This run uses the ASAP7 PDK with modified .lib files. The gates' delay, capacitance and power values were changed, so the results differ from those of the original ASAP7. The other PDK files (.lef, .gds, wire RC) are unchanged.

[config.mk]
export PLATFORM = asap7
export DESIGN_NAME = rr_mux8_stream
export DESIGN_NICKNAME = d
export VERILOG_FILES = /design/src/rtl/rr_mux8_stream.sv
export SDC_FILE = /design/constraint.sdc
export NUM_CORES = 1
export LEC_CHECK = 0
export ABC_AREA = 1
export BUFFER_PORTS_ARGS = -buffer_cell BUFx2_ASAP7_75t_R
export CAP_MARGIN = 30
export CORE_MARGIN = 0.75
export CORE_UTILIZATION = 55
export CORNER = TC
export CTS_BUF_LIST = BUFx4_ASAP7_75t_R
export DETAILED_ROUTE_END_ITERATION = 10
export PLACE_DENSITY = 0.91
export SYNTH_ARGS = -nofsm -noshare
export SYNTH_HDL_FRONTEND = slang
export SYNTH_SLANG_ARGS = --single-unit
export TC_NLDM_LIB_FILES = /design/modified/asap7sc7p5t_AO_RVT_TT_nldm_211120.lib /design/modified/asap7sc7p5t_INVBUF_RVT_TT_nldm_220122.lib /design/modified/asap7sc7p5t_OA_RVT_TT_nldm_211120.lib /design/modified/asap7sc7p5t_SIMPLE_RVT_TT_nldm_211120.lib /design/modified/asap7sc7p5t_SEQ_RVT_TT_nldm_220123.lib
[constraint.sdc]
# times in ps, capacitances in fF
create_clock -name clk -period 740 [get_ports clk]
set_input_delay 74 -clock clk [delete_from_list [all_inputs] [get_ports clk]]
set_output_delay 74 -clock clk [all_outputs]
set_load 5 [all_outputs]
[src/rtl/rr_mux8_stream.sv]
// rr_mux8_stream: N-to-1 round-robin merge of valid/ready streams.
// Each output beat is tagged with its source lane on out_sel so a downstream
// demux can route it back. One registered output slot; a beat can be drained
// and a new one loaded in the same cycle.
// Optional packet lock: define RR_MUX8_PKT_LOCK_EN to add in_last/out_last and
// keep the grant on one lane until that lane's last beat has been accepted.

// Per-lane slice: qualifies the lane request and gates the lane data onto the
// AND-OR output mux using the one-hot grant.
module rr_mux8_lane #(
    parameter int WIDTH = 8
) (
    input  logic             valid,
    input  logic             allowed,
    input  logic             grant,
    input  logic [WIDTH-1:0] data,
    output logic             req,
    output logic [WIDTH-1:0] data_gated
);

    // Request only when the arbitration mode lets this lane compete.
    always_comb begin
        req        = valid & allowed;
        data_gated = grant ? data : '0;
    end

endmodule

module rr_mux8_stream #(
    parameter int WIDTH = 8,
    parameter int N     = 8,
    parameter int SELW  = 3
) (
    input  logic                 clk,
    input  logic                 rst,
    input  logic [N-1:0]         in_valid,
    input  logic [N*WIDTH-1:0]   in_data,
`ifdef RR_MUX8_PKT_LOCK_EN
    input  logic [N-1:0]         in_last,
    output logic                 out_last,
`endif
    output logic [N-1:0]         in_ready,
    output logic                 out_valid,
    output logic [WIDTH-1:0]     out_data,
    output logic [SELW-1:0]      out_sel,
    input  logic                 out_ready
);

    // Output slot and arbitration pointer.
    logic             out_valid_q, out_valid_d;
    logic [WIDTH-1:0] out_data_q,  out_data_d;
    logic [SELW-1:0]  out_sel_q,   out_sel_d;
    logic [SELW-1:0]  rr_ptr_q,    rr_ptr_d;

    // Arbitration intermediates.
    logic             load_en;
    logic [N-1:0]     allowed;
    logic [N-1:0]     req;
    logic [N-1:0]     gnt_onehot;
    logic             gnt_found;
    logic [SELW-1:0]  gnt_idx;
    logic [SELW-1:0]  scan_idx;
    logic             accept;
    logic [N-1:0][WIDTH-1:0] lane_data_gated;
    logic [WIDTH-1:0] gnt_data;

`ifdef RR_MUX8_PKT_LOCK_EN
    localparam logic [0:0] ST_ARB    = 1'b0;
    localparam logic [0:0] ST_LOCKED = 1'b1;

    logic [0:0]       state_q,    state_d;
    logic [SELW-1:0]  lock_sel_q, lock_sel_d;
    logic             out_last_q, out_last_d;
`endif

    // The slot can take a new beat when empty or when it is draining now.
    always_comb begin
        load_en = !out_valid_q || out_ready;
    end

    // Lanes eligible to compete: all of them, or only the locked lane.
    always_comb begin
        allowed = '1;
`ifdef RR_MUX8_PKT_LOCK_EN
        if (state_q == ST_LOCKED) begin
            allowed = '0;
            allowed[lock_sel_q] = 1'b1;
        end
`endif
    end

    // One slice per lane: request qualification and gated data.
    genvar gi;
    generate
        for (gi = 0; gi < N; gi++) begin : g_lane
            rr_mux8_lane #(.WIDTH(WIDTH)) u_lane (
                .valid      (in_valid[gi]),
                .allowed    (allowed[gi]),
                .grant      (gnt_onehot[gi]),
                .data       (in_data[gi*WIDTH +: WIDTH]),
                .req        (req[gi]),
                .data_gated (lane_data_gated[gi])
            );
        end
    endgenerate

    // Round-robin search: first requester at or above rr_ptr, wrapping.
    // N == 2**SELW, so the SELW-bit add wraps N-1 -> 0 by itself.
    always_comb begin
        gnt_found = 1'b0;
        gnt_idx   = '0;
        scan_idx  = '0;
        for (int k = 0; k < N; k++) begin
            scan_idx = rr_ptr_q + SELW'(k);
            if (!gnt_found && req[scan_idx]) begin
                gnt_found = 1'b1;
                gnt_idx   = scan_idx;
            end
        end
    end

    // One-hot grant feeds the data mux; it does not depend on load_en so the
    // mux path stays independent of downstream ready.
    always_comb begin
        gnt_onehot = '0;
        if (gnt_found) begin
            gnt_onehot[gnt_idx] = 1'b1;
        end
    end

    // OR-reduce the gated lane data into the granted beat.
    always_comb begin
        gnt_data = '0;
        for (int i = 0; i < N; i++) begin
            gnt_data = gnt_data | lane_data_gated[i];
        end
    end

    // Handshake strobe back to the granted lane; held low during reset.
    always_comb begin
        accept   = load_en && gnt_found;
        in_ready = '0;
        if (accept && !rst) begin
            in_ready = gnt_onehot;
        end
    end

    // Next state of the output slot and pointer.
    always_comb begin
        out_valid_d = out_valid_q;
        out_data_d  = out_data_q;
        out_sel_d   = out_sel_q;
        rr_ptr_d    = rr_ptr_q;
        if (load_en) begin
            if (gnt_found) begin
                out_valid_d = 1'b1;
                out_data_d  = gnt_data;
                out_sel_d   = gnt_idx;
                rr_ptr_d    = gnt_idx + 1'b1;
            end else begin
                // Drained with nothing to replace it: data/sel keep last beat.
                out_valid_d = 1'b0;
            end
        end
    end

`ifdef RR_MUX8_PKT_LOCK_EN
    // Packet lock FSM: a non-last beat from a lane pins the grant to it until
    // that lane delivers its last beat. out_last rides with the data slot.
    always_comb begin
        state_d    = state_q;
        lock_sel_d = lock_sel_q;
        out_last_d = out_last_q;
        if (accept) begin
            out_last_d = in_last[gnt_idx];
            case (state_q)
                ST_ARB: begin
                    if (!in_last[gnt_idx]) begin
                        state_d    = ST_LOCKED;
                        lock_sel_d = gnt_idx;
                    end
                end
                ST_LOCKED: begin
                    if (in_last[gnt_idx]) begin
                        state_d = ST_ARB;
                    end
                end
                default: state_d = ST_ARB;
            endcase
        end
    end

    // Lock state registers.
    always_ff @(posedge clk or posedge rst) begin
        if (rst) begin
            state_q    <= ST_ARB;
            lock_sel_q <= '0;
            out_last_q <= 1'b0;
        end else begin
            state_q    <= state_d;
            lock_sel_q <= lock_sel_d;
            out_last_q <= out_last_d;
        end
    end

    assign out_last = out_last_q;
`endif

    // Output slot and pointer registers; reset discards any pending beat.
    always_ff @(posedge clk or posedge rst) begin
        if (rst) begin
            out_valid_q <= 1'b0;
            out_data_q  <= '0;
            out_sel_q   <= '0;
            rr_ptr_q    <= '0;
        end else begin
            out_valid_q <= out_valid_d;
            out_data_q  <= out_data_d;
            out_sel_q   <= out_sel_d;
            rr_ptr_q    <= rr_ptr_d;
        end
    end

    assign out_valid = out_valid_q;
    assign out_data  = out_data_q;
    assign out_sel   = out_sel_q;

endmodule

[asap7_excerpts/config.mk]
# Some lines of asap7/config.mk
# The design's config.mk overrides what is set with ?=.
export DONT_USE_CELLS          = *x1p*_ASAP7* *xp*_ASAP7*
export DONT_USE_CELLS          += SDF* ICG*
export IO_PLACER_H             ?= M4
export IO_PLACER_V             ?= M5
export PLACE_DENSITY ?= 0.60
export MIN_ROUTING_LAYER       ?= M2
export MIN_CLK_ROUTING_LAYER   ?= M4
export MAX_ROUTING_LAYER       ?= M7
[asap7_excerpts/tech.lef]
# Some lines of asap7/lef/asap7_tech_1x_201209.lef
LAYER M2
  TYPE ROUTING ;
  DIRECTION HORIZONTAL ;
  WIDTH 0.018 ;
  PITCH 0.045 0.036 ;
END M2
LAYER M3
  TYPE ROUTING ;
  DIRECTION VERTICAL ;
  PITCH 0.036 ;
  WIDTH 0.018 ;
END M3
LAYER M4
  TYPE ROUTING ;
  DIRECTION HORIZONTAL ;
  PITCH 0.048 ;
  WIDTH 0.024 ;
END M4
LAYER M5
  TYPE ROUTING ;
  DIRECTION VERTICAL ;
  PITCH 0.048 ;
  WIDTH 0.024 ;
END M5
LAYER M6
  TYPE ROUTING ;
  DIRECTION HORIZONTAL ;
  PITCH 0.064 ;
  WIDTH 0.032 ;
END M6
LAYER M7
  TYPE ROUTING ;
  DIRECTION VERTICAL ;
  PITCH 0.064 ;
  WIDTH 0.032 ;
  TYPE ROUTING ;
  DIRECTION VERTICAL ;
END M7
# Some lines of asap7/lef/asap7sc7p5t_28_R_1x_220121a.lef
SITE asap7sc7p5t
  CLASS CORE ;
  SIZE 0.054 BY 0.270 ;
END asap7sc7p5t
[asap7_excerpts/setRC.tcl]
# Some lines of asap7/setRC.tcl
# kohm/um and fF/um, for estimates until the routed wires are extracted.
set_layer_rc -layer M2 -resistance 4.62311E-02 -capacitance 1.84542E-01
set_layer_rc -layer M3 -resistance 3.63251E-02 -capacitance 1.53955E-01
set_layer_rc -layer M4 -resistance 2.03083E-02 -capacitance 1.89434E-01
set_layer_rc -layer M5 -resistance 1.93005E-02 -capacitance 1.71593E-01
set_layer_rc -layer M6 -resistance 1.18619E-02 -capacitance 1.76146E-01
set_layer_rc -layer M7 -resistance 1.25311E-02 -capacitance 1.47030E-01
set_wire_rc -signal -resistance 3.23151E-02 -capacitance 1.73323E-01
set_wire_rc -clock -resistance 5.13971E-02 -capacitance 1.44549E-01
[asap7_excerpts/modified/cells.lib]
/* Modified .lib (not the original ASAP7 values) */
/* An excerpt, not the whole library; the values are the modified ones that the flow read. Cells:
   for some kinds of gate, the type with the most total area after synthesis of the first run. It
   also covers part of the worst setup path after layout of the first run. Delay tables are given
   for some arcs of that path, cut to the rows and columns near its slews and loads. The other
   tables are samples, cut to their first index points. Units and nominal conditions, the same in
   each file, are given once. Other cells, attributes and tables are omitted. */
/* /design/modified/asap7sc7p5t_AO_RVT_TT_nldm_211120.lib (modified) */
library (asap7sc7p5t_AO_RVT_TT_nldm_211120) {
  delay_model : table_lookup;
  capacitive_load_unit (1,ff);
  leakage_power_unit : "1pW";
  time_unit : "1ps";
  voltage_unit : "1V";
  nom_voltage : 0.7;
  lu_table_template (delay_template_7x7_x1) {
    variable_1 : input_net_transition;
    variable_2 : total_output_net_capacitance;
  }
  cell (AOI21x1_ASAP7_75t_R) {
    area : 0.11664;
    leakage_power () {
      value : 78.7146;
    }
    pin (Y) {
      direction : output;
      function : "(!A1 * !B) + (!A2 * !B)";
      max_capacitance : 23.04;
      timing () {
        related_pin : "A1";
        timing_sense : negative_unate;
        timing_type : combinational;
        cell_rise (delay_template_7x7_x1) {
          index_1 ("5, 10");
          index_2 ("0.36, 0.72, 1.44");
          values ( \
            "8.96415, 10.6406, 13.8617", \
            "10.3324, 11.9929, 15.2334" \
          );
        }
      }
    }
    pin (A1) {
      direction : input;
      capacitance : 1.37952;
      rise_capacitance : 1.36255;
      fall_capacitance : 1.37952;
    }
    pin (A2) {
      direction : input;
      capacitance : 1.19448;
      rise_capacitance : 1.19448;
      fall_capacitance : 1.19346;
    }
    pin (B) {
      direction : input;
      capacitance : 1.40662;
      rise_capacitance : 1.40662;
      fall_capacitance : 1.40418;
    }
  }
}
/* /design/modified/asap7sc7p5t_INVBUF_RVT_TT_nldm_220122.lib (modified) */
library (asap7sc7p5t_INVBUF_RVT_TT_nldm_211120) {
  lu_table_template (delay_template_7x7_x1) {
    variable_1 : input_net_transition;
    variable_2 : total_output_net_capacitance;
  }
  cell (BUFx12f_ASAP7_75t_R) {
    area : 0.26244;
    leakage_power () {
      value : 728.505;
    }
    pin (Y) {
      direction : output;
      function : "A";
      max_capacitance : 368.64;
    }
    pin (A) {
      direction : input;
      capacitance : 2.57717;
      rise_capacitance : 2.57717;
      fall_capacitance : 2.57555;
    }
  }
  cell (BUFx2_ASAP7_75t_R) {
    area : 0.0729;
    pin (Y) {
      direction : output;
      function : "A";
      max_capacitance : 92.16;
      timing () {
        related_pin : "A";
        timing_sense : positive_unate;
        timing_type : combinational;
        cell_rise (delay_template_7x7_x1) {
          index_1 ("5, 10, 20, 40");
          index_2 ("1.44, 2.88, 5.76");
          values ( \
            "17.3105, 20.6996, 26.8069", \
            "19.1276, 22.4455, 28.6647", \
            "22.4298, 25.7702, 31.8505", \
            "27.9054, 31.3504, 37.4941" \
          );
        }
      }
    }
    pin (A) {
      direction : input;
      capacitance : 0.587707;
      rise_capacitance : 0.587707;
      fall_capacitance : 0.587653;
    }
  }
  cell (INVx1_ASAP7_75t_R) {
    area : 0.04374;
    leakage_power () {
      value : 58.8326;
    }
    pin (Y) {
      direction : output;
      function : "!A";
      max_capacitance : 46.08;
      timing () {
        related_pin : "A";
        timing_sense : negative_unate;
        timing_type : combinational;
        cell_rise (delay_template_7x7_x1) {
          index_1 ("10, 20");
          index_2 ("1.44, 2.88");
          values ( \
            "15.7976, 23.5455", \
            "20.7653, 28.7839" \
          );
        }
      }
    }
    pin (A) {
      direction : input;
      capacitance : 0.756312;
      rise_capacitance : 0.756312;
      fall_capacitance : 0.755969;
    }
  }
}
/* /design/modified/asap7sc7p5t_OA_RVT_TT_nldm_211120.lib (modified) */
library (asap7sc7p5t_OA_RVT_TT_nldm_211120) {
  lu_table_template (delay_template_7x7_x1) {
    variable_1 : input_net_transition;
    variable_2 : total_output_net_capacitance;
  }
  cell (OAI21x1_ASAP7_75t_R) {
    area : 0.11664;
    leakage_power () {
      value : 134.482;
    }
    pin (Y) {
      direction : output;
      function : "(!A1 * !A2) + (!B)";
      max_capacitance : 46.08;
      timing () {
        related_pin : "A1";
        timing_sense : negative_unate;
        timing_type : combinational;
        cell_rise (delay_template_7x7_x1) {
          index_1 ("5, 10");
          index_2 ("0.72, 1.44, 2.88");
          values ( \
            "12.8112, 16.3449, 23.3581", \
            "14.6923, 18.2615, 25.3189" \
          );
        }
      }
    }
    pin (A1) {
      direction : input;
      capacitance : 1.01228;
      rise_capacitance : 1.01228;
      fall_capacitance : 0.998316;
    }
    pin (A2) {
      direction : input;
      capacitance : 0.866772;
      rise_capacitance : 0.866772;
      fall_capacitance : 0.866704;
    }
    pin (B) {
      direction : input;
      capacitance : 1.13813;
      rise_capacitance : 1.13618;
      fall_capacitance : 1.13813;
    }
  }
}
/* /design/modified/asap7sc7p5t_SIMPLE_RVT_TT_nldm_211120.lib (modified) */
library (asap7sc7p5t_SIMPLE_RVT_TT_nldm_211120) {
  lu_table_template (delay_template_7x7_x1) {
    variable_1 : input_net_transition;
    variable_2 : total_output_net_capacitance;
  }
  power_lut_template (power_template_7x7_x1) {
    variable_1 : input_transition_time;
    variable_2 : total_output_net_capacitance;
  }
  cell (AND2x2_ASAP7_75t_R) {
    area : 0.08748;
    pin (Y) {
      direction : output;
      function : "(A * B)";
      max_capacitance : 92.16;
      timing () {
        related_pin : "B";
        timing_sense : positive_unate;
        timing_type : combinational;
        cell_fall (delay_template_7x7_x1) {
          index_1 ("20, 40, 80");
          index_2 ("1.44, 2.88, 5.76");
          values ( \
            "21.4478, 24.1682, 28.8407", \
            "27.1327, 29.9475, 34.6056", \
            "35.1398, 38.1386, 43.0655" \
          );
        }
      }
    }
    pin (A) {
      direction : input;
      capacitance : 0.401161;
      rise_capacitance : 0.401161;
      fall_capacitance : 0.390185;
    }
    pin (B) {
      direction : input;
      capacitance : 0.436847;
      rise_capacitance : 0.436601;
      fall_capacitance : 0.436847;
    }
  }
  cell (AND3x1_ASAP7_75t_R) {
    area : 0.08748;
    leakage_power () {
      value : 54.4104;
    }
    pin (Y) {
      direction : output;
      function : "(A * B * C)";
      max_capacitance : 46.08;
      internal_power () {
        related_pin : "C";
        rise_power (power_template_7x7_x1) {
          index_1 ("5, 10");
          index_2 ("0.72, 1.44");
          values ( \
            "0.0836503, 0.0872993", \
            "0.0808996, 0.0843813" \
          );
        }
      }
    }
    pin (A) {
      direction : input;
      capacitance : 0.489497;
      rise_capacitance : 0.488955;
      fall_capacitance : 0.489497;
    }
    pin (B) {
      direction : input;
      capacitance : 0.459002;
      rise_capacitance : 0.459002;
      fall_capacitance : 0.449114;
    }
    pin (C) {
      direction : input;
      capacitance : 0.458401;
      rise_capacitance : 0.458401;
      fall_capacitance : 0.4476;
    }
  }
  cell (NAND3x1_ASAP7_75t_R) {
    area : 0.16038;
    leakage_power () {
      value : 72.5313;
    }
    pin (Y) {
      direction : output;
      function : "(!A) + (!B) + (!C)";
      max_capacitance : 46.08;
      timing () {
        related_pin : "B";
        timing_sense : negative_unate;
        timing_type : combinational;
        cell_rise (delay_template_7x7_x1) {
          index_1 ("40, 80, 160");
          index_2 ("1.44, 2.88, 5.76");
          values ( \
            "23.6272, 29.1709, 39.1504", \
            "32.2994, 39.8473, 51.9492", \
            "44.8591, 54.9629, 71.6021" \
          );
        }
      }
      internal_power () {
        related_pin : "C";
        rise_power (power_template_7x7_x1) {
          index_1 ("5, 10, 20");
          index_2 ("0.72, 1.44, 2.88");
          values ( \
            "0.492564, 0.492515, 0.492061", \
            "0.483247, 0.48557, 0.486509", \
            "0.478035, 0.475728, 0.478797" \
          );
        }
      }
    }
    pin (A) {
      direction : input;
      capacitance : 1.16422;
      rise_capacitance : 1.16324;
      fall_capacitance : 1.16422;
    }
    pin (B) {
      direction : input;
      capacitance : 1.1343;
      rise_capacitance : 1.1343;
      fall_capacitance : 1.08645;
    }
    pin (C) {
      direction : input;
      capacitance : 1.0872;
      rise_capacitance : 1.0872;
      fall_capacitance : 1.03484;
    }
  }
  cell (NOR2x1_ASAP7_75t_R) {
    area : 0.08748;
    leakage_power () {
      value : 69.7534;
    }
    pin (Y) {
      direction : output;
      function : "(!A * !B)";
      max_capacitance : 46.08;
      timing () {
        related_pin : "A";
        timing_sense : negative_unate;
        timing_type : combinational;
        cell_fall (delay_template_7x7_x1) {
          index_1 ("5, 10, 20");
          index_2 ("1.44, 2.88, 5.76");
          values ( \
            "14.3386, 20.3904, 32.3974", \
            "16.4456, 22.498, 34.5975", \
            "20.862, 27.0474, 38.9428" \
          );
        }
      }
    }
    pin (A) {
      direction : input;
      capacitance : 0.821115;
      rise_capacitance : 0.790269;
      fall_capacitance : 0.821115;
    }
    pin (B) {
      direction : input;
      capacitance : 0.834088;
      rise_capacitance : 0.834088;
      fall_capacitance : 0.832062;
    }
  }
  cell (OR3x1_ASAP7_75t_R) {
    area : 0.08748;
    leakage_power () {
      value : 65.1991;
    }
    pin (Y) {
      direction : output;
      function : "(A) + (B) + (C)";
      max_capacitance : 46.08;
      timing () {
        related_pin : "A";
        timing_sense : positive_unate;
        timing_type : combinational;
        cell_rise (delay_template_7x7_x1) {
          index_1 ("5, 10");
          index_2 ("0.72, 1.44, 2.88");
          values ( \
            "15.1674, 18.6561, 25.286", \
            "17.0777, 20.5598, 27.2002" \
          );
        }
      }
    }
    pin (A) {
      direction : input;
      capacitance : 0.597424;
      rise_capacitance : 0.597424;
      fall_capacitance : 0.595306;
    }
    pin (B) {
      direction : input;
      capacitance : 0.558593;
      rise_capacitance : 0.54716;
      fall_capacitance : 0.558593;
    }
    pin (C) {
      direction : input;
      capacitance : 0.558881;
      rise_capacitance : 0.546383;
      fall_capacitance : 0.558881;
    }
  }
  cell (TIEHIx1_ASAP7_75t_R) {
    area : 0.04374;
    leakage_power () {
      value : 0.973285;
    }
    pin (H) {
      direction : output;
      function : "1";
    }
  }
  cell (XOR2x2_ASAP7_75t_R) {
    area : 0.16038;
    leakage_power () {
      value : 215.365;
    }
    pin (Y) {
      direction : output;
      function : "(A * !B) + (!A * B)";
      max_capacitance : 92.16;
      timing () {
        related_pin : "A";
        timing_sense : positive_unate;
        timing_type : combinational;
        when : "!B";
        cell_rise (delay_template_7x7_x1) {
          index_1 ("5, 10, 20");
          index_2 ("1.44, 2.88");
          values ( \
            "20.6056, 24.1002", \
            "21.6847, 25.1769", \
            "23.6855, 27.1614" \
          );
        }
      }
    }
    pin (A) {
      direction : input;
      capacitance : 1.00371;
      rise_capacitance : 0.91467;
      fall_capacitance : 1.00371;
    }
    pin (B) {
      direction : input;
      capacitance : 1.05951;
      rise_capacitance : 1.05951;
      fall_capacitance : 1.05113;
    }
  }
}
/* /design/modified/asap7sc7p5t_SEQ_RVT_TT_nldm_220123.lib (modified) */
library (asap7sc7p5t_SEQ_RVT_TT_nldm_220123) {
  lu_table_template (delay_template_7x7) {
    variable_1 : input_net_transition;
    variable_2 : total_output_net_capacitance;
  }
  power_lut_template (passive_power_template_7x1) {
    variable_1 : input_transition_time;
  }
  cell (DFFASRHQNx1_ASAP7_75t_R) {
    area : 0.37908;
    leakage_power () {
      value : 187.561;
    }
    pin (QN) {
      direction : output;
      function : "IQN";
      max_capacitance : 46.08;
      timing () {
        related_pin : "CLK";
        timing_sense : non_unate;
        timing_type : rising_edge;
        cell_rise (delay_template_7x7) {
          index_1 ("5, 10, 20");
          index_2 ("5.76, 11.52, 23.04, 46.08");
          values ( \
            "67.2424, 87.879, 126.982, 204.371", \
            "68.7126, 89.3495, 128.452, 205.828", \
            "71.5674, 92.2216, 131.192, 208.827" \
          );
        }
      }
    }
    pin (CLK) {
      direction : input;
      capacitance : 0.407351;
      rise_capacitance : 0.407351;
      fall_capacitance : 0.405764;
      internal_power () {
        when : "(!D * !RESETN * !SETN * !QN)";
        rise_power (passive_power_template_7x1) {
          index_1 ("5, 10, 20");
          values ( \
            "0.264344, 0.261467, 0.256636" \
          );
        }
      }
    }
    pin (D) {
      direction : input;
      capacitance : 0.494278;
      rise_capacitance : 0.494278;
      fall_capacitance : 0.491704;
    }
    pin (RESETN) {
      direction : input;
      capacitance : 0.651015;
      rise_capacitance : 0.651015;
      fall_capacitance : 0.648845;
    }
    pin (SETN) {
      direction : input;
      capacitance : 0.949916;
      rise_capacitance : 0.947971;
      fall_capacitance : 0.949916;
    }
    ff (IQN,IQNN) {
      clear : "!SETN";
      clocked_on : "CLK";
      next_state : "!D";
      preset : "!RESETN";
    }
  }
}
# results with the modified .lib
== Yosys cells after proc, flatten, opt, wreduce, memory -nomap -nowiden ==
Cells that the tools add are included.
Operators by class
  add/subtract/negate cells: 8
  magnitude comparators: 10
  mux-type cells: 45
  bitwise gates (word level): 7
  reductions and logical operators: 21
Operators with widths (count)
  two-way mux 8 bit: 10
  OR 8 bit: 7
  < comparator 3 x 4 -> 1 bit (second input constant): 9
  binary-select mux 1 bit (select 3 bit): 8
  two-way mux 3 bit: 8
  two-way mux 1 bit: 18
  adder 3 bit (second input constant): 4
  logical AND 1 bit: 10
  zero test 1 bit: 9
  adder 3 x 1 -> 3 bit (second input constant): 2
  adder 3 x 2 -> 3 bit (second input constant): 2
  demux 1 bit (select 3 bit): 1
  >= comparator 3 x 1 -> 1 bit (second input constant): 1
  AND reduction 2 bit: 1
  logical OR 1 bit: 1
Storage, ports and cells
  bits in registers: 15
  input port bits: 75
  output and inout bits: 20
  logic and storage cells: 95

== Longest topological paths before layout ==
Gate-level depths: netlist of the first run.
  word-level depth: 37
  gate-level depth with buffers: 22

== Hierarchy ==
From an unflattened synthesis of the first run, not the netlist that was laid out.
Unflattened totals
  cell total of the unflattened synthesis: 349
  area total of the unflattened synthesis: 42.092 µm²
Modules (own cells, without submodules)
  rr_mux8_stream: times used 1, cells an instance 269, area each 30.895 µm²
  rr_mux8_lane: times used 8, cells an instance 10, area each 1.400 µm²

== Worst setup path after synthesis of the first run ==
OpenSTA, ideal clock, no wires.
  path type: reg2out
  start point: register rr_ptr_q[2]
  end point: output port in_ready[4]
  data arrival time: 417.4 ps
  required time: 666.0 ps
  setup slack: 248.6 ps
  stages on the path, launching flop included: 16
  buffers on the path: 1
  cell sequence: DFFASRHQNx1 -> INVx2 -> NAND2x1 -> NAND2x1 -> NAND3x1 -> NAND2x1 -> NAND3x2 -> NOR2x2 -> NAND3x1 -> INVx2 -> NAND2x1 -> NAND3x1 -> NOR2x2 -> AND3x1 -> BUFx3 -> AND3x1
On the way
  word-level cells in the longest chain between the ends: 30
  elaborated cells between the ends (all ways): 62
  classes of those cells: add/sub: 7; order compare: 2; mux: 36; reduce/logical: 17
Ends and longest elaborated chain
  from (decl): line 53  | logic [SELW-1:0] rr_ptr_q, rr_ptr_d;
  from (signal assigned): line 220  | rr_ptr_q <= rr_ptr_d;
  branches (longest 29 deep; another with adder 3 x 1 -> 3 bit)
  two-way mux 8 bit (*): line 143  | if (accept && !rst) begin
  to (decl): line 42  | output logic [N-1:0] in_ready,
Every way passes the cells marked *. The select of a mux whose other input is x is not followed.

== Final worst setup path of the first run ==
  start point: register rr_ptr_q[1]
  end point: output port in_ready[2]
Same word-level chain as after synthesis.

== Cells and area after synthesis of the first run, for the excerpt's cell types ==
Cells by type
  NAND3x1: count 60, total area 9.623 µm²
  DFFASRHQNx1: count 15, total area 5.686 µm²
  AND3x1: count 24, total area 2.100 µm²
  NOR2x1: count 23, total area 2.012 µm²
  AND2x2: count 20, total area 1.750 µm²
  AOI21x1: count 11, total area 1.283 µm²
  INVx1: count 26, total area 1.137 µm²
  BUFx12f: count 4, total area 1.050 µm²
  OAI21x1: count 8, total area 0.933 µm²
  XOR2x2: count 3, total area 0.481 µm²
  BUFx2: count 3, total area 0.219 µm²
  OR3x1: count 1, total area 0.087 µm²
  TIEHIx1: count 1, total area 0.044 µm²
  types not in the excerpt (15): count 166, total area 17.919 µm²
  total: count 365, total area 44.323 µm²

== Worst setup path after layout of the first run, arc by arc ==
Extracted parasitics: loads include the wires, and delays are computed at the effective capacitance, not at the whole load.
Launch
  path type: reg2out
  clock arrival at the launching flip-flop: 50.2 ps
Arc by arc
  DFFASRHQNx1: pins CLK to QN, edges rise to rise, wire delay to the input 0.0 ps, input transition 18.4 ps, output load 17.92 fF, cell delay 112.0 ps, output arrival 162.2 ps
  INVx2: pins A to Y, edges rise to fall, wire delay to the input 2.7 ps, input transition 148.4 ps, output load 8.86 fF, cell delay 70.3 ps, output arrival 235.2 ps
  NAND3x1: pins B to Y, edges fall to rise, wire delay to the input 0.5 ps, input transition 88.8 ps, output load 2.51 fF, cell delay 39.4 ps, output arrival 275.1 ps
  NAND3x1: pins A to Y, edges rise to fall, wire delay to the input 0.2 ps, input transition 41.0 ps, output load 1.73 fF, cell delay 15.5 ps, output arrival 290.8 ps
  AND2x2: pins A to Y, edges fall to fall, wire delay to the input 0.2 ps, input transition 19.9 ps, output load 3.24 fF, cell delay 25.5 ps, output arrival 316.6 ps
  INVx1: pins A to Y, edges fall to rise, wire delay to the input 0.1 ps, input transition 14.3 ps, output load 2.01 fF, cell delay 20.9 ps, output arrival 337.6 ps
  AND4x1: pins D to Y, edges rise to rise, wire delay to the input 0.1 ps, input transition 29.3 ps, output load 1.02 fF, cell delay 30.8 ps, output arrival 368.5 ps
  NOR2x1: pins A to Y, edges rise to fall, wire delay to the input 0.1 ps, input transition 16.4 ps, output load 1.72 fF, cell delay 20.4 ps, output arrival 389.0 ps
  AND2x2: pins B to Y, edges fall to fall, wire delay to the input 0.1 ps, input transition 23.1 ps, output load 2.41 fF, cell delay 24.1 ps, output arrival 413.3 ps
  NAND3x2: pins A to Y, edges fall to rise, wire delay to the input 0.1 ps, input transition 11.8 ps, output load 17.76 fF, cell delay 37.4 ps, output arrival 450.8 ps
  AND3x1: pins A to Y, edges rise to rise, wire delay to the input 3.3 ps, input transition 84.8 ps, output load 10.11 fF, cell delay 67.1 ps, output arrival 521.3 ps
  AND3x1: pins A to Y, edges rise to rise, wire delay to the input 2.4 ps, input transition 88.0 ps, output load 0.61 fF, cell delay 33.3 ps, output arrival 557.0 ps
  BUFx2: pins A to Y, edges rise to rise, wire delay to the input 0.0 ps, input transition 14.0 ps, output load 5.26 fF, cell delay 28.6 ps, output arrival 585.7 ps
End of the path
  data arrival time: 586.2 ps
  required time: 666.0 ps
  setup slack: 79.8 ps

# results with the modified .lib
==> results of run 1 <==
layout make-up:
type                       count  area (sq um)
clock inverter                 1        0.0583
sequential                    15          5.69
fill                         405          27.8
clock buffer                   3         0.306
inverter                      33          1.63
tie                           15         0.656
multi-input combinational    299          34.6
timing repair buffer          98          7.20
tap                           66          1.92
sequential cells by signal (all words and copies together) (netlist names):
name       count
out_data       8
out_sel        3
rr_ptr_q       3
out_valid      1
kinds of logic after synthesis:
| kind of cell | synth area share, % |
|---|---|
| DFF | 12.8 |
| and+or+nand+nor | 69.9 |
| AOI/OAI and AO/OA | 6.64 |
| buffers and inverters | 9.05 |
| xor gates and xnor gates | 1.45 |
| other | 0.0987 |
worst max-delay path, delay by kind of cell, from the launching register on:
kind                   cells  cell delay, ps
buffers and inverters      3             120
flip-flops                 1             112
AND/OR/NAND/NOR            9             294
path summary, 6_finish.rpt:
path                       depth (start not counted)               startpoint                      end
min in group asynchronous                          2                      rst  out_data[6]$_DFFE_PP0P_
max in group asynchronous                          2                      rst   out_sel[1]$_DFFE_PP0P_
min                                                2                out_ready    out_valid$_DFFE_PP0P_
max reg2reg                                       11  rr_ptr_q[1]$_DFFE_PP0P_  rr_ptr_q[1]$_DFFE_PP0P_
min reg2reg                                        1   out_sel[0]$_DFFE_PP0P_   out_sel[0]$_DFFE_PP0P_
max                                               12  rr_ptr_q[1]$_DFFE_PP0P_              in_ready[2]
cell usage in the layout, fill, tap and decap left out, types with 2 or more instances in the layout:
master,synthesis,layout
BUFx2_ASAP7_75t_R,3,94
XOR2x2_ASAP7_75t_R,3,3
NOR2x2_ASAP7_75t_R,11,11
BUFx3_ASAP7_75t_R,6,4
NAND2x2_ASAP7_75t_R,18,18
NAND3x2_ASAP7_75t_R,4,4
AND3x1_ASAP7_75t_R,24,24
NAND3x1_ASAP7_75t_R,60,60
DFFASRHQNx1_ASAP7_75t_R,15,15
OAI21x1_ASAP7_75t_R,8,8
TIEHIx1_ASAP7_75t_R,1,15
INVx3_ASAP7_75t_R,2,2
AOI21x1_ASAP7_75t_R,11,11
BUFx4_ASAP7_75t_R,0,3
AO21x1_ASAP7_75t_R,6,6
AND2x2_ASAP7_75t_R,20,20
NAND2x1_ASAP7_75t_R,93,93
AND4x1_ASAP7_75t_R,6,6
INVx1_ASAP7_75t_R,26,26
AND2x4_ASAP7_75t_R,8,8
INVx2_ASAP7_75t_R,4,5
NOR2x1_ASAP7_75t_R,23,23
layer usage:
metal | track usage [%] | vias up | part of all wire, %
M1 | - | 1353 | -
M2 | 22.7 | 1742 | 34
M3 | 20.3 | 252 | 48
M4 | 2.43 | 64 | 12
M5 | 3.56 | 0 | 5.8
M6 | 0 | 0 | 0
M7 | 0 | - | 0
stage by stage:
step / hold slack, ps / worst slack, ps / utilization [%] / std cells
6_report: 36.0 / 79.8 / 65.2 / 530
5_1_grt: 35.2 / 61.0 / 65.2 / 530
4_1_cts: 35.9 / 79.3 / 65.2 / 530
3_5_place_dp: 53.6 / 139 / 64.7 / 526
3_3_place_gp: 53.7 / 152 / 64.7 / 526
2_1_floorplan: 51.8 / 249 / - / 379
==> flow_summary.rst, run 1 <==
.. list-table::
   :header-rows: 1

   * - Metric
     - Value
   * - Sinks on the clock net
     - 15
   * - Cell count after synthesis
     - 365
   * - Setup-violating endpoint count in the final report
     - 0
   * - Proportion of layout cells with a drive suffix above 1
     - 37.7%
   * - Final global-route overflow total
     - 0
   * - Master of the slowest instance on the critical path
     - DFFASRHQNx1_ASAP7_75t_R
   * - RSZ-0062 raised after global routing
     - no
   * - Path type of the worst setup path
     - flop to output pin
   * - Area of the placeable core
     - 79.9 sq um
   * - Die boundary width
     - 10.5 um
   * - Average routed wire per standard cell
     - 1.68 um
   * - Combined global-route utilization of all metal layers
     - 10.1%
   * - M4 wire length
     - 106 um
   * - Post-synthesis sequential element count
     - 15
   * - Setup_tns
     - 0 ps
   * - Clock-pin slew on the worst setup and hold paths
     - 19 ps
   * - Layout Nets
     - 540
   * - Die extent in y
     - 10.5 um
   * - Relative slew slack
     - 30.6%
   * - CTS H-Tree Depth
     - 1
   * - IO Count
     - 95
   * - Post-synthesis cell type count
     - 28
   * - Number of CTS-inserted buffers
     - 3
   * - Via count
     - 3411
   * - Arrival time of data at the critical path endpoint
     - 586 ps
   * - Critical path startpoint category
     - flop
   * - Clock Root Buffer
     - BUFx4_ASAP7_75t_R
   * - Violation count after the first detailed-routing iteration
     - 35
   * - Most numerous cell in the Yosys netlist
     - NAND2x1_ASAP7_75t_R
   * - Num rows
     - 33
   * - Vias per std cell
     - 6.44
   * - Area grow syn2layout
     - 17.4%
   * - Post-CTS setup repair buffer count
     - 0
   * - Post-route fraction of the period consumed by the critical path
     - 89.2%
   * - Wire length of the first global-routing pass
     - 1470 um
   * - # diodes
     - 0
   * - Number of failing hold endpoints at the final stage
     - 0
   * - Max clock buf depth
     - 2
   * - Fin. max-slew vios
     - 0
   * - Initial core utilization
     - 55.5%
   * - Post-DP HPWL
     - 765 um
   * - Cell types with the largest area share after synthesis
     - NAND3x1_ASAP7_75t_R (22%), NAND2x1_ASAP7_75t_R (18%), DFFASRHQNx1_ASAP7_75t_R (13%)
   * - Worst clock skew on the final layout
     - 2.78 ps
   * - Final routed wirelength across all metal layers
     - 893 um
   * - Area after DPL
     - 51.7 sq um
   * - M2 wire length
     - 306 um
   * - Number of buffers added to fix hold violations after cts
     - 0
   * - DIE AREA
     - 110 sq um
   * - Least-Margin Pin Slew
     - 222 ps
   * - Peak Freq
     - 1510 MHz
   * - Area share of the leading cell type in the synthesized netlist
     - 21.7%
   * - Number of input and output port buffers inserted
     - 94
   * - Avg Cell Area, Syn
     - 0.121 sq um
   * - Sequential fraction of the synthesis area
     - 12.8%
   * - Largest net degree at the start of global routing
     - 24
   * - Worst path cell trace
     - INVx2 -> NAND3x1 -> NAND3x1 -> AND2x2 -> INVx1 -> AND4x1 -> NOR2x1 -> AND2x2 -> NAND3x2 -> AND3x1 -> AND3x1 -> BUFx2
   * - Number of synthesis warnings
     - 1
   * - Kind of capture point of the worst setup path
     - output pin
   * - Netlist area before placement
     - 44.3 sq um
   * - Maximum single-stage delay on the critical path
     - 112 ps
   * - Insertion delay of the later-clocked pin in the worst-skew pair
     - 51 ps
   * - Class of the most critical hold timing path
     - input port to flop
   * - Number of global-route vias before repair
     - 3310
   * - Total of cells resized after clock tree synthesis
     - 0
   * - TritonCTS clock tree
     - built
   * - M3 layer wire length in the routed design
     - 428 um
   * - Detailed-router iteration count before antenna repair
     - 4
   * - Predominant post-synthesis flop cell
     - DFFASRHQNx1_ASAP7_75t_R
   * - Minimum clock period
     - 660 ps
   * - Max-Cap Viols
     - 0
   * - Result of the run
     - completed
   * - Share of flip-flops with an asynchronous set or reset
     - 100%
   * - Cell type with the highest aggregate area in the netlist
     - NAND3x1_ASAP7_75t_R
   * - Number of routed nets with antenna violations
     - 0
   * - CP required
     - 666 ps
   * - Ranking of synthesized cells by instance count
     - NAND2x1_ASAP7_75t_R (93), NAND3x1_ASAP7_75t_R (60), INVx1_ASAP7_75t_R (26), AND3x1_ASAP7_75t_R (24), NOR2x1_ASAP7_75t_R (23)
   * - Post-route DRC
     - 0
   * - Final instance area
     - 52.1 sq um
   * - Final Wtd Congestion
     - 0.640
   * - Critical Path Fanout Max
     - 17
   * - Minimum setup slack among reg-to-reg paths
     - 168 ps
Power of run 1 is left out: the tool's default activity adds up to more than one toggle a clock period on the data nets, which glitch-free logic cannot reach.
==> run 2: changes to the inputs <==
CELL_PAD_IN_SITES_DETAIL_PLACEMENT = 1   (was not set)
CELL_PAD_IN_SITES_GLOBAL_PLACEMENT = 1   (was not set)
CORE_UTILIZATION = 46   (was 55)
PLACE_DENSITY = 0.95   (was 0.91)
# results with the modified .lib
==> flow_summary.rst, run 2 (synthesis results as in run 1) <==
.. list-table::
   :header-rows: 1

   * - Metric
     - Value
   * - Result of the run
     - completed
   * - Arrival time of data at the critical path endpoint
     - 592 ps (+5 ps)
   * - Final Wtd Congestion
     - 0.637 (-0.53%)
   * - Class of the most critical hold timing path
     - input port to flop
   * - Area of the placeable core
     - 95.0 sq um (+19%)
   * - Relative slew slack
     - 30.1% (-0.54 points)
   * - Peak Freq
     - 1500 MHz (-0.82%)
   * - DIE AREA
     - 128 sq um (+17%)
   * - Kind of capture point of the worst setup path
     - output pin
   * - Die boundary width
     - 11.3 um (+8.0%)
   * - Post-DP HPWL
     - 921 um (+20%)
   * - Critical Path Fanout Max
     - 17 (unchanged)
   * - Commonest non-fill, non-tap cells in the layout
     - BUFx2_ASAP7_75t_R (94), NAND2x1_ASAP7_75t_R (93), NAND3x1_ASAP7_75t_R (60)
   * - Layout Nets
     - 540 (unchanged)
   * - Minimum clock period
     - 666 ps (+5.49 ps)
   * - Least-Margin Pin Slew
     - 224 ps (+1.71 ps)
   * - Via count
     - 3434 (+0.67%)
   * - Largest net degree at the start of global routing
     - 24 (unchanged)
   * - TritonCTS clock tree
     - built
   * - Proportion of layout cells with a drive suffix above 1
     - 37.7% (unchanged)
   * - Commonest non-fill, non-tap cell in the layout
     - BUFx2_ASAP7_75t_R
   * - Vias per std cell
     - 6.41 (-0.45%)
   * - Post-route fraction of the period consumed by the critical path
     - 90.0% (+0.74 points)
   * - Number of buffers added to fix hold violations after cts
     - 0 (unchanged)
   * - Initial core utilization
     - 46.7% (-8.8 points)
   * - # diodes
     - 0 (unchanged)
   * - Number of failing hold endpoints at the final stage
     - 0 (unchanged)
   * - Average routed wire per standard cell
     - 1.99 um (+18%)
   * - Setup-violating endpoint count in the final report
     - 0 (unchanged)
   * - Area grow syn2layout
     - 17.8%
   * - Clock Root Buffer
     - BUFx4_ASAP7_75t_R
   * - Final global-route overflow total
     - 0 (unchanged)
   * - CP required
     - 666 ps (about the same)
   * - Detailed-router iteration count before antenna repair
     - 4 (unchanged)
   * - Combined global-route utilization of all metal layers
     - 10.6% (+0.55 points)
   * - Number of input and output port buffers inserted
     - 94 (unchanged)
   * - Insertion delay of the later-clocked pin in the worst-skew pair
     - 52 ps (about the same)
   * - Fill cell count
     - 769 (+90%)
   * - Max-Cap Viols
     - 0 (unchanged)
   * - Number of routed nets with antenna violations
     - 0 (unchanged)
   * - Final routed wirelength across all metal layers
     - 1070 um (+20%)
   * - Num rows
     - 36 (+9.1%)
   * - Wire length of the first global-routing pass
     - 1710 um (+16%)
   * - Number of CTS-inserted buffers
     - 3 (unchanged)
   * - Sinks on the clock net
     - 15 (unchanged)
   * - Number of global-route vias before repair
     - 3520 (+6.3%)
   * - CTS H-Tree Depth
     - 1 (unchanged)
   * - Flip-flop count of the largest register, all copies and words added
     - 8 (unchanged)
   * - Critical path startpoint category
     - flop
   * - Worst clock skew on the final layout
     - 3.31 ps (+0.530 ps)
   * - Setup_tns
     - 0 ps (unchanged)
   * - Post-route DRC
     - 0 (unchanged)
   * - Fin. max-slew vios
     - 0 (unchanged)
   * - Clock-pin slew on the worst setup and hold paths
     - 20 ps (about the same)
   * - Path type of the worst setup path
     - flop to output pin
   * - Die extent in y
     - 11.3 um (+8.0%)
   * - Violation count after the first detailed-routing iteration
     - 68 (+94%)
   * - Total of cells resized after clock tree synthesis
     - 0 (unchanged)
   * - Max clock buf depth
     - 2 (unchanged)
   * - Post-CTS setup repair buffer count
     - 0 (unchanged)
   * - RSZ-0062 raised after global routing
     - no
   * - IO Count
     - 95 (unchanged)
## run 2: cell counts in the layout (fill, tap and decap cells not counted)
No cell type changed its count.
## run 2: critical path, stage by stage, from the launching register on
cell and delay (ps):
DFFASRHQNx1_ASAP7_75t_R 111, INVx2_ASAP7_75t_R 70, NAND3x1_ASAP7_75t_R 40, NAND3x1_ASAP7_75t_R 16, AND2x2_ASAP7_75t_R 26, INVx1_ASAP7_75t_R 22
AND4x1_ASAP7_75t_R 32, NOR2x1_ASAP7_75t_R 22, AND2x2_ASAP7_75t_R 25, NAND3x2_ASAP7_75t_R 38, AND3x1_ASAP7_75t_R 66, AND3x1_ASAP7_75t_R 36
BUFx2_ASAP7_75t_R 30
## run 2: per-stage QoR
stage	utilization, %	setup slack [ps]	std cells	instance area, sq um	hold WS (ps)
detailed placement	54.6	133	532	51.9	53.6
global route	55.0	52.5	536	52.2	35.4
finish	55.0	74.4	536	52.2	35.9
floorplan	-	249	379	44.9	51.8
global placement	54.6	145	532	51.9	53.2
CTS	55.0	76.2	536	52.2	36.9
## run 2: path summary, 6_finish.rpt
kind                       depth (start not counted)  slack [ps]                 endpoint                    start
setup / recovery                                  12          74              in_ready[2]  rr_ptr_q[1]$_DFFE_PP0P_
hold / removal                                     2          36    out_valid$_DFFE_PP0P_                out_ready
setup reg to reg                                  11         141  rr_ptr_q[1]$_DFFE_PP0P_  rr_ptr_q[1]$_DFFE_PP0P_
hold reg to reg                                    1          53   out_sel[2]$_DFFE_PP0P_   out_sel[2]$_DFFE_PP0P_
max in group asynchronous                          2         621    out_valid$_DFFE_PP0P_                      rst
min in group asynchronous                          2          84  out_data[5]$_DFFE_PP0P_                      rst
## run 2: per-layer routing
layer	vias to the layer above	global-route usage (%)	wire length, um
M7	-	0	0
M6	0	0	0
M5	0	3.64	59
M4	61	1.99	71
M3	170	24.1	565
M2	1849	21.5	371
M1	1354	-	-
## run 2: area by class of cell
class / instances / area, sq um / share of cell area [%]
well taps: 72 / 2.10 / 4.02
clock buffers: 3 / 0.306 / 0.586
repair buffers: 98 / 7.20 / 13.8
tie cells: 15 / 0.656 / 1.26
inverters: 33 / 1.63 / 3.13
clock inverters: 1 / 0.0583 / 0.112
multi-input cells: 299 / 34.6 / 66.2
flip-flops and latches: 15 / 5.69 / 10.9
Power of run 2 is left out for the same reason.
==> run 3: changes to the inputs <==
CORE_UTILIZATION = 45   (was 46)
SYNTH_HIERARCHICAL = 1   (was not set)
SYNTH_MINIMUM_KEEP_SIZE = 0   (was not set)
# results with the modified .lib
==> flow_summary.rst, run 3 <==
.. list-table::
   :header-rows: 1

   * - Metric
     - Value
   * - Path type of the worst setup path
     - flop to output pin
   * - Layout Nets
     - 528 (-2.2%)
   * - Final Wtd Congestion
     - 0.557 (-13%)
   * - Post-synthesis cell type count
     - 30 (+7.1%)
   * - Worst clock skew on the final layout
     - 3.06 ps (-0.244 ps)
   * - Proportion of layout cells with a drive suffix above 1
     - 47.3% (+9.6 points)
   * - Post-DP HPWL
     - 900 um (-2.3%)
   * - Max clock buf depth
     - 2 (unchanged)
   * - Detailed-router iteration count before antenna repair
     - 4 (unchanged)
   * - Kind of capture point of the worst setup path
     - output pin
   * - Number of failing hold endpoints at the final stage
     - 0 (unchanged)
   * - Number of CTS-inserted buffers
     - 3 (unchanged)
   * - IO Count
     - 95 (unchanged)
   * - Combined global-route utilization of all metal layers
     - 10.3% (-0.33 points)
   * - Share of flip-flops with an asynchronous set or reset
     - 100% (unchanged)
   * - DIE AREA
     - 125 sq um (-2.5%)
   * - Total of cells resized after clock tree synthesis
     - 0 (unchanged)
   * - Final global-route overflow total
     - 0 (unchanged)
   * - Post-synthesis sequential element count
     - 15 (unchanged)
   * - Ranking of synthesized cells by instance count
     - NAND2x1_ASAP7_75t_R (73), AND2x4_ASAP7_75t_R (65), NAND3x1_ASAP7_75t_R (31), AND2x2_ASAP7_75t_R (27), INVx1_ASAP7_75t_R (24)
   * - Top cell family by delay on the critical path
     - simple AND/OR/NAND/NOR gates
   * - Cell types with the largest area share after synthesis
     - AND2x4_ASAP7_75t_R (23%), NAND2x1_ASAP7_75t_R (15%), DFFASRHQNx1_ASAP7_75t_R (14%)
   * - Setup_tns
     - 0 ps (unchanged)
   * - Vias per std cell
     - 6.34 (-1.1%)
   * - Num rows
     - 35 (-2.8%)
   * - Netlist area before placement
     - 42.1 sq um (-5.0%)
   * - Arrival time of data at the critical path endpoint
     - 605 ps (+13 ps)
   * - Max-Cap Viols
     - 0 (unchanged)
   * - Final routed wirelength across all metal layers
     - 1050 um (-2.1%)
   * - Timing startpoint of the critical path
     - rr_ptr_q[1]$_DFFE_PP0P_
   * - Worst path cell trace
     - INVx2 -> NAND3x1 -> NAND3x1 -> NAND2x1 -> AND4x1 -> AND4x2 -> NAND2x2 -> OAI21x1 -> NOR2x1 -> AND2x2 -> BUFx2
   * - Wire length of the first global-routing pass
     - 1660 um (-3.0%)
   * - Post-CTS setup repair buffer count
     - 0 (unchanged)
   * - Initial core utilization
     - 46.3% (-0.31 points)
   * - Critical Path Fanout Max
     - 16 (-1)
   * - Area share of the leading cell type in the synthesized netlist
     - 22.5% (+0.80 points)
   * - Avg Cell Area, Syn
     - 0.121 sq um (-0.68%)
   * - Result of the run
     - completed
   * - Cell type with the highest aggregate area in the netlist
     - AND2x4_ASAP7_75t_R
   * - Average routed wire per standard cell
     - 2.00 um (+0.57%)
   * - Insertion delay of the later-clocked pin in the worst-skew pair
     - 51 ps (about the same)
   * - Sequential fraction of the synthesis area
     - 13.5% (+0.68 points)
   * - Post-route DRC
     - 0 (unchanged)
   * - Buffers plus inverters on the worst setup path
     - 2 (-1)
   * - Master of the slowest instance on the critical path
     - DFFASRHQNx1_ASAP7_75t_R
   * - Minimum setup slack among reg-to-reg paths
     - 90 ps (-51 ps)
   * - Least-Margin Pin Slew
     - 173 ps (-50.8 ps)
   * - Clock-pin slew on the worst setup and hold paths
     - 20 ps (about the same)
   * - CTS H-Tree Depth
     - 1 (unchanged)
   * - Critical R2R Capture
     - out_data[5]$_DFFE_PP0P_
   * - Flip-flop count of the largest register, all copies and words added
     - 8 (unchanged)
   * - # diodes
     - 0 (unchanged)
   * - Most numerous cell in the Yosys netlist
     - NAND2x1_ASAP7_75t_R
   * - Commonest non-fill, non-tap cells in the layout
     - BUFx2_ASAP7_75t_R (94), NAND2x1_ASAP7_75t_R (73), AND2x4_ASAP7_75t_R (65)
   * - Post-route fraction of the period consumed by the critical path
     - 91.7% (+1.8 points)
   * - Number of routed nets with antenna violations
     - 0 (unchanged)
   * - Peak Freq
     - 1470 MHz (-1.9%)
   * - Number of global-route vias before repair
     - 3535 (+0.43%)
   * - Cell count after synthesis
     - 349 (-4.4%)
   * - Class of the most critical hold timing path
     - input port to flop
   * - Number of input and output port buffers inserted
     - 94 (unchanged)
   * - Critical path startpoint category
     - flop
   * - Largest net degree at the start of global routing
     - 20 (-17%)
   * - Minimum clock period
     - 679 ps (+13.0 ps)
   * - Area of the placeable core
     - 90.8 sq um (-4.4%)
   * - TritonCTS clock tree
     - built
   * - Number of buffers added to fix hold violations after cts
     - 0 (unchanged)
   * - Die boundary width
     - 11.2 um (-1.3%)
   * - Via count
     - 3309 (-3.6%)
   * - Cell depth of the worst setup path
     - 11 (-1)
   * - CP required
     - 666 ps (about the same)
   * - Setup-violating endpoint count in the final report
     - 0 (unchanged)
   * - Violation count after the first detailed-routing iteration
     - 36 (-47%)
   * - Clock Root Buffer
     - BUFx4_ASAP7_75t_R
   * - Number of cells on the worst reg-to-reg path
     - 15 (+4)
   * - Fin. max-slew vios
     - 0 (unchanged)
   * - Area grow syn2layout
     - 18.7%
   * - Destination of the critical timing path
     - in_ready[2]
   * - Relative slew slack
     - 46.0% (+16 points)
   * - Predominant post-synthesis flop cell
     - DFFASRHQNx1_ASAP7_75t_R
   * - RSZ-0062 raised after global routing
     - no
   * - Number of synthesis warnings
     - 40 (+39)
   * - Maximum single-stage delay on the critical path
     - 105 ps (-6 ps)
   * - Commonest non-fill, non-tap cell in the layout
     - BUFx2_ASAP7_75t_R
   * - Die extent in y
     - 11.2 um (-1.3%)
   * - Most numerous cell on the critical path
     - NAND3x1_ASAP7_75t_R
   * - Reg2reg start
     - rr_ptr_q[1]$_DFFE_PP0P_
   * - Sinks on the clock net
     - 15 (unchanged)
==> run 3: cell types whose count changed after synthesis, sizes merged, moves of 11 or more <==
cell / change
NAND3: -32
OR3: +15
AND2: +64
NAND2: -34
AND3: -11
NOR2: -25
==> run 3: metal layers <==
layer / global-route usage, % / up-vias / wire [um]
M7: 0 / - / 0
M1: - / 1292 / -
M3: 23.8 / 195 / 551
M2: 21.0 / 1756 / 367
M5: 2.57 / 0 / 55
M6: 0 / 0 / 0
M4: 1.92 / 66 / 71
==> run 3: worst min path at each step <==
stage                                start                endpoint  depth (start not counted)
floorplan           out_sel[0]$_DFFE_PP0P_  out_sel[0]$_DFFE_PP0P_                          1
global placement    out_sel[0]$_DFFE_PP0P_  out_sel[0]$_DFFE_PP0P_                          1
detailed placement  out_sel[0]$_DFFE_PP0P_  out_sel[0]$_DFFE_PP0P_                          1
CTS                              out_ready   out_valid$_DFFE_PP0P_                          2
global route                     out_ready   out_valid$_DFFE_PP0P_                          2
finish                           out_ready   out_valid$_DFFE_PP0P_                          2
==> run 3: kinds of logic (layout without fill, tap and decap cells) <==
group,Yosys count,in the layout,share of synthesized area (%)
compound gates,25,25,6.03
xor+xnor,7,7,2.67
buf+inv,48,129,9.21
flops,15,15,13.5
other cells,1,23,0.104
simple gates,253,253,68.5
==> run 3: metrics by stage <==
| step | cell area [sq um] | hold WS, ps | setup slack [ps] | std cells | utilization, % |
|---|---|---|---|---|---|
| 6_report | 50.0 | 40.6 | 61.3 | 522 | 55.0 |
| 5_1_grt | 50.0 | 40.7 | 44.8 | 522 | 55.0 |
| 4_1_cts | 50.0 | 41.3 | 70.8 | 522 | 55.0 |
| 3_5_place_dp | 49.6 | 53.4 | 108 | 518 | 54.6 |
| 3_3_place_gp | 49.6 | 52.6 | 124 | 518 | 54.6 |
| 2_1_floorplan | 43.1 | 50.2 | 196 | 371 | - |
==> run 3: area by class of cell <==
| class | count | area (sq um) |
|---|---|---|
| inverters | 30 | 1.41 |
| multi-input cells | 285 | 32.5 |
| clock buffers | 4 | 0.408 |
| well taps | 70 | 2.04 |
| tie cells | 23 | 1.01 |
| fillers | 714 | 40.9 |
| flip-flops and latches | 15 | 5.69 |
| repair buffers | 95 | 6.94 |
==> run 3: worst reg2reg max path, delay by kind of cell (launching register included) <==
kind            cells  stage delay (ps)
buf+inv             1               65
flops               1              105
simple gates       13              451
compound gates      1               23
Power of run 3 is left out for the same reason.
